[config.mk]
export PLATFORM = ihp-sg13g2
export DESIGN_NAME = rgbw_pwm_spi_lamp
export DESIGN_NICKNAME = d
export VERILOG_FILES = /design/src/rtl/rgbw_pwm_spi_lamp.sv
export SDC_FILE = /design/constraint.sdc
export NUM_CORES = 1
export LEC_CHECK = 0
export BUFFER_PORTS_ARGS = -buffer_cell sg13g2_buf_2
export CAP_MARGIN = 20
export CORE_AREA = 18 18 270 273
export CTS_CLUSTER_DIAMETER = 150
export DETAILED_ROUTE_END_ITERATION = 16
export DIE_AREA = 0 0 288 291
export GPL_ROUTABILITY_DRIVEN = 0
export PLACE_DENSITY = 0.7
export SYNTH_ARGS = -nofsm -noshare
export SYNTH_HDL_FRONTEND = slang
export SYNTH_SLANG_ARGS = --single-unit
[constraint.sdc]
create_clock -name clk12 -period 5 [get_ports clk12]
set_input_delay 0.5 -clock clk12 [delete_from_list [all_inputs] [get_ports clk12]]
set_output_delay 0.5 -clock clk12 [all_outputs]
set_load 0.02 [all_outputs]
[src/rtl/rgbw_pwm_spi_lamp.sv]
// SPI (mode 1) controlled RGBW PWM lamp driver.
// Receives sync-prefixed colour frames, scales by intensity, drives four PWM pins.
module rgbw_pwm_spi_lamp #(
    parameter int unsigned PWM_BITS  = 8,
    parameter logic [7:0]  SYNC_BYTE = 8'h55,
    parameter int unsigned FRAME_LEN = 8
) (
    input  logic clk12,
    input  logic reset,
    input  logic sck0,
    input  logic mosi,
    input  logic cs,
    output logic red_pin,
    output logic green_pin,
    output logic blue_pin,
    output logic white_pin
);

    localparam int unsigned IdxW = $clog2(FRAME_LEN);

    typedef enum logic [0:0] {StWaitSync, StReceive} state_e;

    logic [1:0] sck_sync_q, mosi_sync_q, cs_sync_q;
    logic       sck_prev_q;
    logic       sck_fall, mosi_s, cs_s;

    logic [7:0] shift_q, shift_d;
    logic [2:0] bit_cnt_q, bit_cnt_d;
    logic       byte_vld_q, byte_vld_d;

    state_e          state_q, state_d;
    logic [IdxW-1:0] idx_q, idx_d;
    logic            commit_q, commit_d;
    logic [7:0]      intensity_q, intensity_d;
    logic [7:0]      mode_q, mode_d;
    logic [7:0]      col_q [4];
    logic [7:0]      col_d [4];

    logic [PWM_BITS-1:0] pend_q [4];
    logic [PWM_BITS-1:0] pend_d [4];
    logic [PWM_BITS-1:0] act_q [4];
    logic [PWM_BITS-1:0] act_d [4];
    logic [PWM_BITS-1:0] cnt_q, cnt_d;
    logic [3:0]          pin_q, pin_d;

    // duty = colour * (intensity + 1) >> 8; the product always fits in 16 bits
    function automatic logic [PWM_BITS-1:0] scale(input logic [7:0] c, input logic [7:0] i);
        logic [15:0] p;
        p = 16'(c) * (16'(i) + 16'd1);
        return PWM_BITS'(p[15:8]);
    endfunction

    assign mosi_s   = mosi_sync_q[1];
    assign cs_s     = cs_sync_q[1];
    assign sck_fall = sck_prev_q & ~sck_sync_q[1];

    always_comb begin
        shift_d    = shift_q;
        bit_cnt_d  = bit_cnt_q;
        byte_vld_d = 1'b0;
        if (cs_s) begin
            bit_cnt_d = 3'd0;
        end else if (sck_fall) begin
            shift_d    = {shift_q[6:0], mosi_s};
            bit_cnt_d  = bit_cnt_q + 3'd1;
            byte_vld_d = (bit_cnt_q == 3'd7);
        end
    end

    always_comb begin
        state_d     = state_q;
        idx_d       = idx_q;
        commit_d    = 1'b0;
        intensity_d = intensity_q;
        mode_d      = mode_q;
        col_d       = col_q;
        if (byte_vld_q) begin
            unique case (state_q)
                StWaitSync: begin
                    if (shift_q == SYNC_BYTE) begin
                        idx_d   = IdxW'(1);
                        state_d = StReceive;
                    end
                end
                StReceive: begin
                    case (idx_q)
                        IdxW'(1): intensity_d = shift_q;
                        IdxW'(2): mode_d      = shift_q;
                        IdxW'(3): col_d[0]    = shift_q;
                        IdxW'(4): col_d[1]    = shift_q;
                        IdxW'(5): col_d[2]    = shift_q;
                        IdxW'(6): col_d[3]    = shift_q;
                        default: ;
                    endcase
                    if (idx_q == IdxW'(FRAME_LEN - 1)) begin
                        commit_d = 1'b1;
                        idx_d    = '0;
                        state_d  = StWaitSync;
                    end else begin
                        idx_d = idx_q + IdxW'(1);
                    end
                end
                default: state_d = StWaitSync;
            endcase
        end
    end

    // Pending duties only move to active on the wrap, so periods never tear
    always_comb begin
        cnt_d = cnt_q + PWM_BITS'(1);
        for (int c = 0; c < 4; c++) begin
            pend_d[c] = pend_q[c];
            if (commit_q) begin
                pend_d[c] = (mode_q[7] && c < 3) ? '0 : scale(col_q[c], intensity_q);
            end
            act_d[c] = (cnt_q == '1) ? pend_q[c] : act_q[c];
            pin_d[c] = (cnt_q < act_q[c]);
        end
    end

    always_ff @(posedge clk12 or negedge reset) begin
        if (!reset) begin
            sck_sync_q  <= '0;
            mosi_sync_q <= '0;
            cs_sync_q   <= '0;
            sck_prev_q  <= 1'b0;
            shift_q     <= '0;
            bit_cnt_q   <= '0;
            byte_vld_q  <= 1'b0;
            state_q     <= StWaitSync;
            idx_q       <= '0;
            commit_q    <= 1'b0;
            intensity_q <= '0;
            mode_q      <= '0;
            cnt_q       <= '0;
            pin_q       <= '0;
            for (int c = 0; c < 4; c++) begin
                col_q[c]  <= '0;
                pend_q[c] <= '0;
                act_q[c]  <= '0;
            end
        end else begin
            sck_sync_q  <= {sck_sync_q[0], sck0};
            mosi_sync_q <= {mosi_sync_q[0], mosi};
            cs_sync_q   <= {cs_sync_q[0], cs};
            sck_prev_q  <= sck_sync_q[1];
            shift_q     <= shift_d;
            bit_cnt_q   <= bit_cnt_d;
            byte_vld_q  <= byte_vld_d;
            state_q     <= state_d;
            idx_q       <= idx_d;
            commit_q    <= commit_d;
            intensity_q <= intensity_d;
            mode_q      <= mode_d;
            cnt_q       <= cnt_d;
            pin_q       <= pin_d;
            for (int c = 0; c < 4; c++) begin
                col_q[c]  <= col_d[c];
                pend_q[c] <= pend_d[c];
                act_q[c]  <= act_d[c];
            end
        end
    end

    assign red_pin   = pin_q[0];
    assign green_pin = pin_q[1];
    assign blue_pin  = pin_q[2];
    assign white_pin = pin_q[3];

endmodule

# Word level (Yosys, flattened, before mapping)
# Cells that the tools add are included.
# Widths: inputs -> output; s select.
classes:
  add_sub_neg: 4
  n_mul: 4
  n_lt_le_gt_ge: 4
  n_eq_ne: 11
  n_mux: 16
  bitwise_logic: 4
  reduce_logical: 9
op_table:
  columns: ["cell", "count"]
  rows:
  - ["$mul 8x16->16", 3]
  - ["$lt 8x8->1", 4]
  - ["$mux 8", 3]
  - ["$reduce_and 3->1", 6]
  - ["$mul 8x9->16", 1]
  - ["$eq 3x3->1 const B", 5]
  - ["$mux 3", 4]
  - ["$add 8x1->9 const B", 1]
  - ["$add 8x1->8 const B", 1]
  - ["$eq 8x7->1 const B", 1]
  - ["$eq 8x8->1 const B", 1]
  - ["$mux 1", 7]
  - ["$add 3x1->3 const B", 2]
  - ["$eq 3x2->1 const B", 2]
  - ["$pmux 3 s2", 1]
  - ["$reduce_and 2->1", 2]
  - ["$eq 3x1->1 const B", 1]
  - ["$not 1->1", 3]
  - ["$ne 2x2->1 const B", 1]
  - ["$pmux 1 s2", 1]
  - ["$reduce_bool 2->1", 1]
  - ["$and 1x1->1", 1]
word_totals:
  reg_bits: 148
  out_inout_bits: 4

# Longest topological paths before layout
# Gate-level depths: netlist (run 1).
logic_depth:
  ltp_word: 4
  mapped_depth: 27
  depth_no_buf: 18

# Least setup slack after synthesis (run 1)
# No wires, ideal clock.
synth_timing:
  kind: "register to register"
  startpoint: "reg intensity_q[0]"
  endpoint: "reg pend_q[7] (netlist bit)"
  setup_time_ps: 128
  arrival_time_ps: 2799
  required_time_ps: 4872
  path_slack_ps: 2073
  stages_incl_launch_ff: 23
  synth_period_minus_slack_ps: 2927
  path_cell_list: "dfrbpq_1 > buf_8 > and4_1 > buf_8 > nand3_1 > buf_4 > a221oi_1 > o21ai_1 > buf_4 > a22oi_1 > xnor2_1 > xnor2_1 > xnor2_1 > a221oi_1 > nor4_2 > buf_8 > a21o_2 > a21o_2 > a22oi_1 > nor4_2 > a21o_1 > o21ai_1 > a22oi_1"
synth_via:
  elab_chain_len: 2
synth_rtl:
  columns: ["item", "line", "rtl"]
  rows:
  - ["start: declaration", "34", "logic [7:0] intensity_q, intensity_d;"]
  - ["start signal: assignment", "153", "intensity_q <= intensity_d;"]
  - ["$add 8x1->9", "49", "p = 16'(c) * (16'(i) + 16'd1);"]
  - ["$mul 8x9->16", "49", null]
  - ["end signal: indexed assignment", "159", "pend_q[c] <= pend_d[c];"]
  - ["end: declaration", "39", "logic [PWM_BITS-1:0] pend_q [4];"]
# Every way passes these cells.
# A chain may end at the register's enable or synchronous reset.

# Worst setup path in the final report (run 1)
layout_timing:
  startpoint: "reg intensity_q[0]"
  endpoint: "reg pend_q[22] (netlist bit)"
layout_via:
  elab_chain_len: 3
layout_rtl:
  columns: ["item", "line", "rtl"]
  rows:
  - ["$add 8x1->9", "49", null]
  - ["$mul 8x16->16", "49", null]
  - ["$mux 8", "114", "pend_d[c] = (mode_q[7] && c < 3) ? '0 : scale(col_q[c], intensity_q);"]
# Every way passes these cells.

==> results of run 1 <==
power groups by stage:
stage / Sequential [mW] / Clock, mW / Combinational, mW
finish: 1.60 / 1.39 / 0.0373
global route: 1.61 / 1.46 / 0.0418
CTS: 1.61 / 1.40 / 0.0375
detailed placement: 1.62 / 0 / 0.0373
global placement: 1.62 / 0 / 0.0364
floorplan: 1.58 / 0 / 0.0452
logic make-up (layout without fill, tap and decap cells):
logic type	Yosys count	after routing	share of synthesized area
simple gates	1154	1154	0.291
flops	141	141	0.200
mux	76	76	0.0398
compound gates	842	842	0.247
xor+xnor	259	259	0.109
buf+inv	452	448	0.115
state kept, by name, summed over array words and instances (netlist names), 3 cells and up:
signal	cells
act_q	32
bit_cnt_q	3
cnt_q	8
col_q	32
idx_q	3
intensity_q	8
pend_q	32
pin_q	4
shift_q	8
layer usage:
| layer | track usage | share of wire | wire length, um | vias to the layer above |
|---|---|---|---|---|
| Metal4 | 0.0197 | 0.12 | 9970 | 69 |
| Metal5 | 0.000445 | 0.0071 | 612 | - |
| Metal1 | - | - | - | 10200 |
| Metal3 | 0.207 | 0.44 | 37800 | 1358 |
| Metal2 | 0.314 | 0.44 | 37900 | 9869 |
layout by cell type, fill, tap and decap left out, types with 7 or more instances in the layout:
cell and instances:
o21ai_1 349, and4_1 12, nor4_1 25, buf_8 33, and3_1 33, nand4_1 60
xor2_1 65, buf_2 9, nor2b_1 51, nand3_1 123, buf_1 287, a21oi_1 226
nand2_1 340, a221oi_1 66, or2_1 34, nor2_1 221, a21oi_2 7, a21o_1 82
nor3_1 67, mux2_1 76, a22oi_1 110, nand3b_1 27, dfrbpq_1 141, inv_1 101
buf_16 16, or3_1 10, and2_1 59, xnor2_1 194, nand2b_1 70
path summary, 6_finish.rpt:
| check | start | end | slack [ps] |
|---|---|---|---|
| max | intensity_q[0]$_DFFE_PN0P_ | pend_q[22]$_DFFE_PN0P_ | 820 |
| min | sck_sync_q[0]$_DFF_PN0_ | sck_sync_q[1]$_DFF_PN0_ | 200 |
| max reg2reg | intensity_q[0]$_DFFE_PN0P_ | pend_q[22]$_DFFE_PN0P_ | 820 |
| min reg2reg | sck_sync_q[0]$_DFF_PN0_ | sck_sync_q[1]$_DFF_PN0_ | 200 |
| max in group asynchronous | reset | pend_q[8]$_DFFE_PN0P_ | 3570 |
| min in group asynchronous | reset | col_q[12]$_DFFE_PN0P_ | 420 |
layout make-up:
| cell class | count | area [um^2] | share of cell area |
|---|---|---|---|
| inverter | 90 | 494 | 0.0142 |
| sequential | 141 | 6910 | 0.198 |
| clock inverter | 13 | 70.8 | 0.00203 |
| multi-input combinational | 2331 | 23700 | 0.681 |
| timing repair buffer | 296 | 2160 | 0.0621 |
| clock buffer | 49 | 1500 | 0.0431 |
metrics by stage:
| step | util | power (mW) | setup slack (ps) | hold WS [ps] |
|---|---|---|---|---|
| floorplan | - | 1.62 | 2070 | 184 |
| global placement | 0.523 | 1.65 | 1130 | 187 |
| detailed placement | 0.523 | 1.66 | 994 | 190 |
| CTS | 0.548 | 3.05 | 960 | 189 |
| global route | 0.548 | 3.11 | 543 | 175 |
| finish | 0.548 | 3.04 | 824 | 198 |
==> reports/metrics.cfg, run 1 <==
[outcome]
outcome=finished, violations left
violations=fanout limit

[setup_path]
path_cells=buf_1 -> and3_2 -> xnor2_1 -> buf_1 -> buf_1 -> buf_1 -> nand2_1 -> xnor2_1 -> nor3_1 -> o21ai_1 -> xnor2_1 -> xor2_1 -> xor2_1 -> xnor2_1 -> nand2_1 -> a21oi_1 -> a21o_1 -> a221oi_1 -> a21oi_1 -> xor2_1 -> o21ai_1
slowest_delay_ps=570
cp_data_arrival_time_ps=4410
r2r_cells=21
critPathCaptureType=flip-flop
crit_path_top_delay_cell=xnor2_1
crit_cells=21
required_ps=5240
critPathLaunchType=flip-flop
path_buf_inv=4
crit_family=XOR/XNOR gates
worstSetupPathType=flip-flop to flip-flop
cp_max_fo=8

[clock_tree]
cts-buffers-inserted=49
h-tree-depth=5
cts_sinks=141
clkTransAtPathRegs_ps=20
cts_root_buf=buf_8
post-cts-setup-buffer-count=0
insertion_delay_ps=380
cts_hold_buf=0
cts_buffer_depth=3
cts_tree=done
cts_resized=0

[die]
num_tap_cells=0
core_area_um2=63700
io_pins=9
die_area_um2=83800
die_x_um=288
rows=67
die-height_um=291
start_util=0.543

[finish]
drive_above_1_share=0.0305
fill_cells=3714
final_nets=2914
antenna_cells=0
final_cell_count_no_fill=2920
design_area_um2=34900
syn_to_final_growth_pct=0.776

[timing]
drv_fanout=1
max_slew_margin=0.720
post-route-period-util=0.835
rsz0062_at_grt=no
final-hold-violation-count=0
min_period_ps=4180
finalSetupViolations=0
skew_ps=13.1
slew_violations=0
worstMarginPinSlew_ps=703
tns_ps=0
fmax_mhz=239

[global_route]
grt.overflow.total=0
track_usage=0.132
grt_pass1_vias=19700
grt_pass1_wl_mm=133
grt_antenna_before_repair=0
grt_max_degree=17

[pwr]
p_seq_frac=0.529
combPwrFrac=0.012
pwr-share-clk=0.459
intPower_mw=2.53
p_switching_mw=0.500
p_per_area_nw_per_um2=87.1
switching_share=0.165
vdd_drop_max_v=0.00262
cellLeakagePower_nw=1950

[logic_synthesis]
synth_cells=2924
yosysTopAreaCellShare=0.200
yosysMostFrequentCell=o21ai_1
synth_area_leader_cell=dfrbpq_1
synth_area_leaders=dfrbpq_1 (20%), o21ai_1 (9.1%), xnor2_1 (8.1%)
synth.avg_cell_area_um2=11.8
ys_seq_area_frac=0.200
ys_types=38
syn-num-nets=2929
synthesis.area_um2=34600
ys_warn_count=1
ys_ff_latch=141
synth_common_cells=o21ai_1 (349), nand2_1 (340), a21oi_1 (226), nor2_1 (221), buf_1 (212)
synth_flop_cell=dfrbpq_1

[place]
portBuffers=8
dp.final_hpwl_mm=68.3
dp_cells=2858
placed_area_um2=33300

[drt]
wirelength_mm=86.3
drt-initial-drc-count=2138
avgRoutedWirePerCell_um=29.5
drc=0
antenna_left=0
via_per_inst=7.35
drt_first_pass_iters=5
vias=21400

[worst_hold_path]
hold_depth=0
hold_class=flip-flop to flip-flop

[job]
drv_cap=0

Note: power is estimated with default switching activity, not from simulation.
==> run 2: changes to the inputs <==
==> constraint.sdc (replaced) <==
create_clock -name clk12 -period 4.3 [get_ports clk12]
set_input_delay 0.43 -clock clk12 [delete_from_list [all_inputs] [get_ports clk12]]
set_output_delay 0.43 -clock clk12 [all_outputs]
set_load 0.02 [all_outputs]
==> reports/metrics.cfg, run 2 (synthesized netlist as in run 1, its figures left out) <==
[drt]
drt-initial-drc-count=2047  ; -4.3%
dr_wl_metal3_mm=38.7  ; +2.5%
route.metal4.wl_mm=10.2  ; +2.3%
wl_metal2_mm=38.3  ; +1.1%
vias=21400  ; -0.023%
via_per_inst=7.30  ; -0.64%
drc=0  ; unchanged
antenna_left=0  ; unchanged
drt_first_pass_iters=5  ; unchanged
wirelength_mm=87.7  ; +1.7%
avgRoutedWirePerCell_um=29.9  ; +1.0%

[timing]
rsz0062_at_grt=no
post-route-period-util=0.935  ; +0.0998
slew_violations=0  ; unchanged
finalSetupViolations=0  ; unchanged
drv_fanout=1  ; unchanged
final-hold-violation-count=0  ; unchanged
fmax_mhz=249  ; +3.9%
tns_ps=0  ; unchanged
max_slew_margin=0.755  ; +0.0352
skew_ps=14.9  ; +1.80 ps
min_period_ps=4020  ; -155 ps
worstMarginPinSlew_ps=615  ; -88.3 ps

[global_route]
grt.overflow.total=0  ; unchanged
grt_antenna_before_repair=0  ; unchanged
track_usage=0.134  ; +0.00216
grt_max_degree=17  ; unchanged
grt_pass1_vias=20000  ; +1.5%
grt_pass1_wl_mm=134  ; +1.5%

[clock_tree]
cts_sinks=141  ; unchanged
cts-buffers-inserted=49  ; unchanged
insertion_delay_ps=380  ; about the same
cts_root_buf=buf_8
cts_hold_buf=0  ; unchanged
h-tree-depth=5  ; unchanged
clkTransAtPathRegs_ps=40  ; +20 ps
cts_tree=done
cts_buffer_depth=3  ; unchanged

[place]
dp.final_hpwl_mm=69.9  ; +2.3%
dp_cells=2876  ; +0.63%
portBuffers=8  ; unchanged

[pwr]
pwr-share-clk=0.460  ; about the same
cellLeakagePower_nw=1930  ; -0.59%
vdd_drop_max_v=0.00328  ; +25%
p_per_area_nw_per_um2=101  ; +16%
p_seq_frac=0.528  ; about the same
intPower_mw=2.95  ; +16%
p_switching_mw=0.592  ; +18%
combPwrFrac=0.012  ; about the same
switching_share=0.167  ; +0.00249

[finish]
drive_above_1_share=0.0317  ; +0.00117
final_cell_count_no_fill=2938  ; +0.62%
final_nets=2932  ; +0.62%
fill_cells=3713  ; -0.027%
syn_to_final_growth_pct=1.17
final_cell_mix=o21ai_1 (349), nand2_1 (340), buf_1 (301)
final_common_cell=o21ai_1
top_regs=act_q x32, col_q x32, pend_q x32
multiInputGateArea_um2=23700  ; unchanged
antenna_cells=0  ; unchanged
seq_area_um2=6910  ; unchanged

[die]
io_pins=9  ; unchanged
core_area_um2=63700  ; unchanged
rows=67  ; unchanged
die-height_um=291  ; unchanged
start_util=0.543  ; unchanged
die_area_um2=83800  ; unchanged
num_tap_cells=0  ; unchanged
die_x_um=288  ; unchanged

[setup_path]
critPathCaptureType=flip-flop
cp_max_fo=8  ; unchanged
critPathLaunchType=flip-flop
cp_data_arrival_time_ps=4270  ; -140 ps
worstSetupPathType=flip-flop to flip-flop
required_ps=4550  ; -690 ps

[outcome]
outcome=finished, violations left
violations=fanout limit

[job]
drv_cap=0  ; unchanged

[worst_hold_path]
hold_class=input pin to flip-flop

## run 2: critical path, stage by stage, from the launching register on
cell,delay [ps]
dfrbpq_1,270
buf_1,200
buf_1,170
and3_2,240
xnor2_1,340
nor2_1,180
xnor2_1,170
xnor2_1,250
a21oi_1,150
a221oi_1,210
xnor2_1,100
o21ai_1,340
buf_1,210
nor3_1,70
nor4_1,190
nor4_1,100
nor4_2,190
or3_1,120
a22oi_1,80
or2_1,140
or2_1,110
a22oi_1,70
## run 2: per-layer routing
layer | vias to the layer above | GRT usage | part of all wire
Metal3 | 1439 | 0.211 | 0.44
Metal1 | 10200 | - | -
Metal2 | 9760 | 0.317 | 0.44
Metal5 | - | 0.000445 | 0.0049
Metal4 | 48 | 0.0205 | 0.12
## run 2: final timing paths
kind / from / to / slack (ps) / depth (start not counted)
worst max-delay path: intensity_q[0]$_DFFE_PN0P_ / pend_q[15]$_DFFE_PN0P_ / 280 / 21
worst min-delay path: sck0 / sck_sync_q[0]$_DFF_PN0_ / 140 / 1
worst max register to register: intensity_q[0]$_DFFE_PN0P_ / pend_q[15]$_DFFE_PN0P_ / 280 / 21
worst min register to register: sck_sync_q[0]$_DFF_PN0_ / sck_sync_q[1]$_DFF_PN0_ / 190 / 0
max in group asynchronous: reset / pend_q[4]$_DFFE_PN0P_ / 2980 / 5
min in group asynchronous: reset / pend_q[31]$_DFFE_PN0P_ / 300 / 1
## run 2: layout make-up
cell class / count / share of cell area
clock inverters: 13 / 0.00202
inverters: 90 / 0.0141
flip-flops and latches: 141 / 0.197
clock buffers: 49 / 0.0430
multi-input cells: 2331 / 0.678
repair buffers: 314 / 0.0658
## run 2: metrics by stage
| step | hold WS (ps) | worst slack (ps) | utilization | instance area [um^2] | total power [mW] |
|---|---|---|---|---|---|
| final | 144 | 279 | 0.550 | 35000 | 3.54 |
| after floorplan | 184 | 1370 | - | 34600 | 1.89 |
| after global routing | 100 | 8.04 | 0.550 | 35000 | 3.62 |
| after CTS | 115 | 386 | 0.550 | 35000 | 3.55 |
| after global placement | 186 | 501 | 0.525 | 33400 | 1.92 |
| after detailed placement | 188 | 375 | 0.525 | 33400 | 1.92 |
## run 2: power groups by stage
| stage | Combinational (mW) | Sequential, mW | Clock [mW] |
|---|---|---|---|
| floorplan | 0.0525 | 1.83 | 0 |
| global placement | 0.0422 | 1.88 | 0 |
| detailed placement | 0.0435 | 1.88 | 0 |
| CTS | 0.0442 | 1.87 | 1.63 |
| global route | 0.0485 | 1.87 | 1.70 |
| finish | 0.0437 | 1.87 | 1.63 |
## run 2: timing repair
item / 4_1_cts / 5_1_grt
setup buffers: 0 / 0
setup endpoints to repair: 0 / 4
gates resized for setup: 0 / 2
==> run 3: changes to the inputs <==
--- a/config.mk
+++ b/config.mk
@@ -13,6 +13,7 @@
 export DIE_AREA = 0 0 288 291
 export GPL_ROUTABILITY_DRIVEN = 0
 export PLACE_DENSITY = 0.7
+export REMOVE_ABC_BUFFERS = 1
 export SYNTH_ARGS = -nofsm -noshare
 export SYNTH_HDL_FRONTEND = slang
 export SYNTH_SLANG_ARGS = --single-unit
==> reports/metrics.cfg, run 3 (synthesized netlist as in run 1, its figures left out) <==
[global_route]
track_usage=0.137  ; +0.00350
grt_max_degree=17  ; unchanged
grt_antenna_before_repair=0  ; unchanged
grt_pass1_vias=19600  ; -2.0%
grt_pass1_wl_mm=137  ; +1.8%
grt.overflow.total=0  ; unchanged

[drt]
wirelength_mm=90.5  ; +3.2%
route.metal4.wl_mm=10.8  ; +5.7%
wl_metal2_mm=41.1  ; +7.1%
via_per_inst=7.33  ; +0.40%
drt-initial-drc-count=1999  ; -2.3%
avgRoutedWirePerCell_um=30.6  ; +2.5%
antenna_left=0  ; unchanged
drt_first_pass_iters=5  ; unchanged
vias=21700  ; +1.1%
dr_wl_metal3_mm=38.1  ; -1.7%
drc=0  ; unchanged

[pwr]
intPower_mw=2.95  ; about the same
vdd_drop_max_v=0.00352  ; +7.2%
p_per_area_nw_per_um2=101  ; about the same
cellLeakagePower_nw=1910  ; -1.3%
switching_share=0.171  ; +0.00424
p_switching_mw=0.610  ; +3.1%
pwr-share-clk=0.459  ; about the same
total_power_mw=3.56  ; +0.51%
combPwrFrac=0.013  ; about the same
p_seq_frac=0.529  ; about the same

[die]
die_x_um=288  ; unchanged
io_pins=9  ; unchanged
num_tap_cells=0  ; unchanged
rows=67  ; unchanged
start_util=0.543  ; unchanged
die-height_um=291  ; unchanged
die_area_um2=83800  ; unchanged
core_area_um2=63700  ; unchanged

[timing]
skew_ps=18.1  ; +3.24 ps
post-route-period-util=0.936  ; about the same
rsz0062_at_grt=no
drv_fanout=1  ; unchanged
worstMarginPinSlew_ps=654  ; +39.0 ps
fmax_mhz=248  ; about the same
min_period_ps=4020  ; +3.47 ps
slew_violations=0  ; unchanged
final-hold-violation-count=0  ; unchanged
max_slew_margin=0.739  ; -0.0155
finalSetupViolations=0  ; unchanged

[clock_tree]
h-tree-depth=5  ; unchanged
cts_sinks=141  ; unchanged
post-cts-setup-buffer-count=0  ; unchanged
cts_buffer_depth=3  ; unchanged
insertion_delay_ps=380  ; about the same
cts_resized=0  ; unchanged
cts_root_buf=buf_8
clkTransAtPathRegs_ps=30  ; about the same
cts_hold_buf=0  ; unchanged
cts_tree=done
cts-buffers-inserted=49  ; unchanged

[setup_path]
cp_max_fo=8  ; unchanged
critPathCaptureType=flip-flop
cp_data_arrival_time_ps=4260  ; about the same
worstSetupPathType=flip-flop to flip-flop
r2r_slack_ps=280  ; about the same
critPathLaunchType=flip-flop
required_ps=4540  ; about the same

[finish]
top_regs=act_q x32, col_q x32, pend_q x32
drive_above_1_share=0.0348  ; +0.00315
final_common_cell=o21ai_1
antenna_cells=0  ; unchanged
final_nets=2953  ; +0.72%
design_area_um2=35200  ; +0.50%
final_cell_mix=o21ai_1 (349), nand2_1 (340), buf_1 (312)
syn_to_final_growth_pct=1.68

[job]
drv_cap=0  ; unchanged

[place]
dp.final_hpwl_mm=72.1  ; +3.1%
placed_area_um2=33600  ; +0.54%
portBuffers=8  ; unchanged

[worst_hold_path]
hold_class=input pin to flip-flop

[outcome]
violations=fanout limit
outcome=finished, violations left

run 3: worst max-delay path: stages (launching register included):
cell	delay [ps]
dfrbpq_1	200
buf_1	160
and4_1	250
xnor2_1	540
buf_1	200
buf_2	170
nand2_1	140
xnor2_1	140
xnor2_1	120
xnor2_1	150
o21ai_1	100
and4_1	110
o21ai_1	310
buf_1	190
a21oi_1	90
o21ai_1	130
a21oi_1	110
nor4_2	210
or3_1	130
a22oi_1	100
or2_1	150
or2_1	110
a22oi_1	70
run 3: final timing paths:
check / from / endpoint / cells after the start
worst max-delay path: intensity_q[2]$_DFFE_PN0P_ / pend_q[15]$_DFFE_PN0P_ / 22
worst min-delay path: cs / cs_sync_q[0]$_DFF_PN0_ / 1
worst max register to register: intensity_q[2]$_DFFE_PN0P_ / pend_q[15]$_DFFE_PN0P_ / 22
worst min register to register: mosi_sync_q[0]$_DFF_PN0_ / mosi_sync_q[1]$_DFF_PN0_ / 0
max in group asynchronous: reset / act_q[12]$_DFFE_PN0P_ / 5
min in group asynchronous: reset / cnt_q[4]$_DFF_PN0_ / 1
run 3: area by class of cell:
cell class / instances / area, um^2
sequential: 141 / 6910
multi-input combinational: 2331 / 23700
inverter: 90 / 494
fill: 3813 / 28500
timing repair buffer: 335 / 2480
clock inverter: 13 / 70.8
clock buffer: 49 / 1500
run 3: per-layer routing:
layer,part of all wire,global-route usage
Metal5,0.0070,0.00174
Metal4,0.12,0.0158
Metal3,0.42,0.204
Metal2,0.45,0.345
run 3: power groups by stage:
stage,clock [mW],sequential [mW],combinational (mW)
final,1.63,1.88,0.0452
after global routing,1.69,1.89,0.0493
after CTS,1.62,1.88,0.0452
after detailed placement,0,1.90,0.0450
after global placement,0,1.90,0.0432
after floorplan,0,1.85,0.0199
run 3: per-stage QoR:
stage               utilization  TNS, ps  hold slack, ps  worst slack [ps]  instances
floorplan                     -    -7370             184              -493       2562
global placement          0.528        0             184               461       2897
detailed placement        0.528        0             184               361       2897
CTS                       0.552        0             121               339       2959
global route              0.552        0            82.2              4.36       2959
finish                    0.552        0             137               276       2959
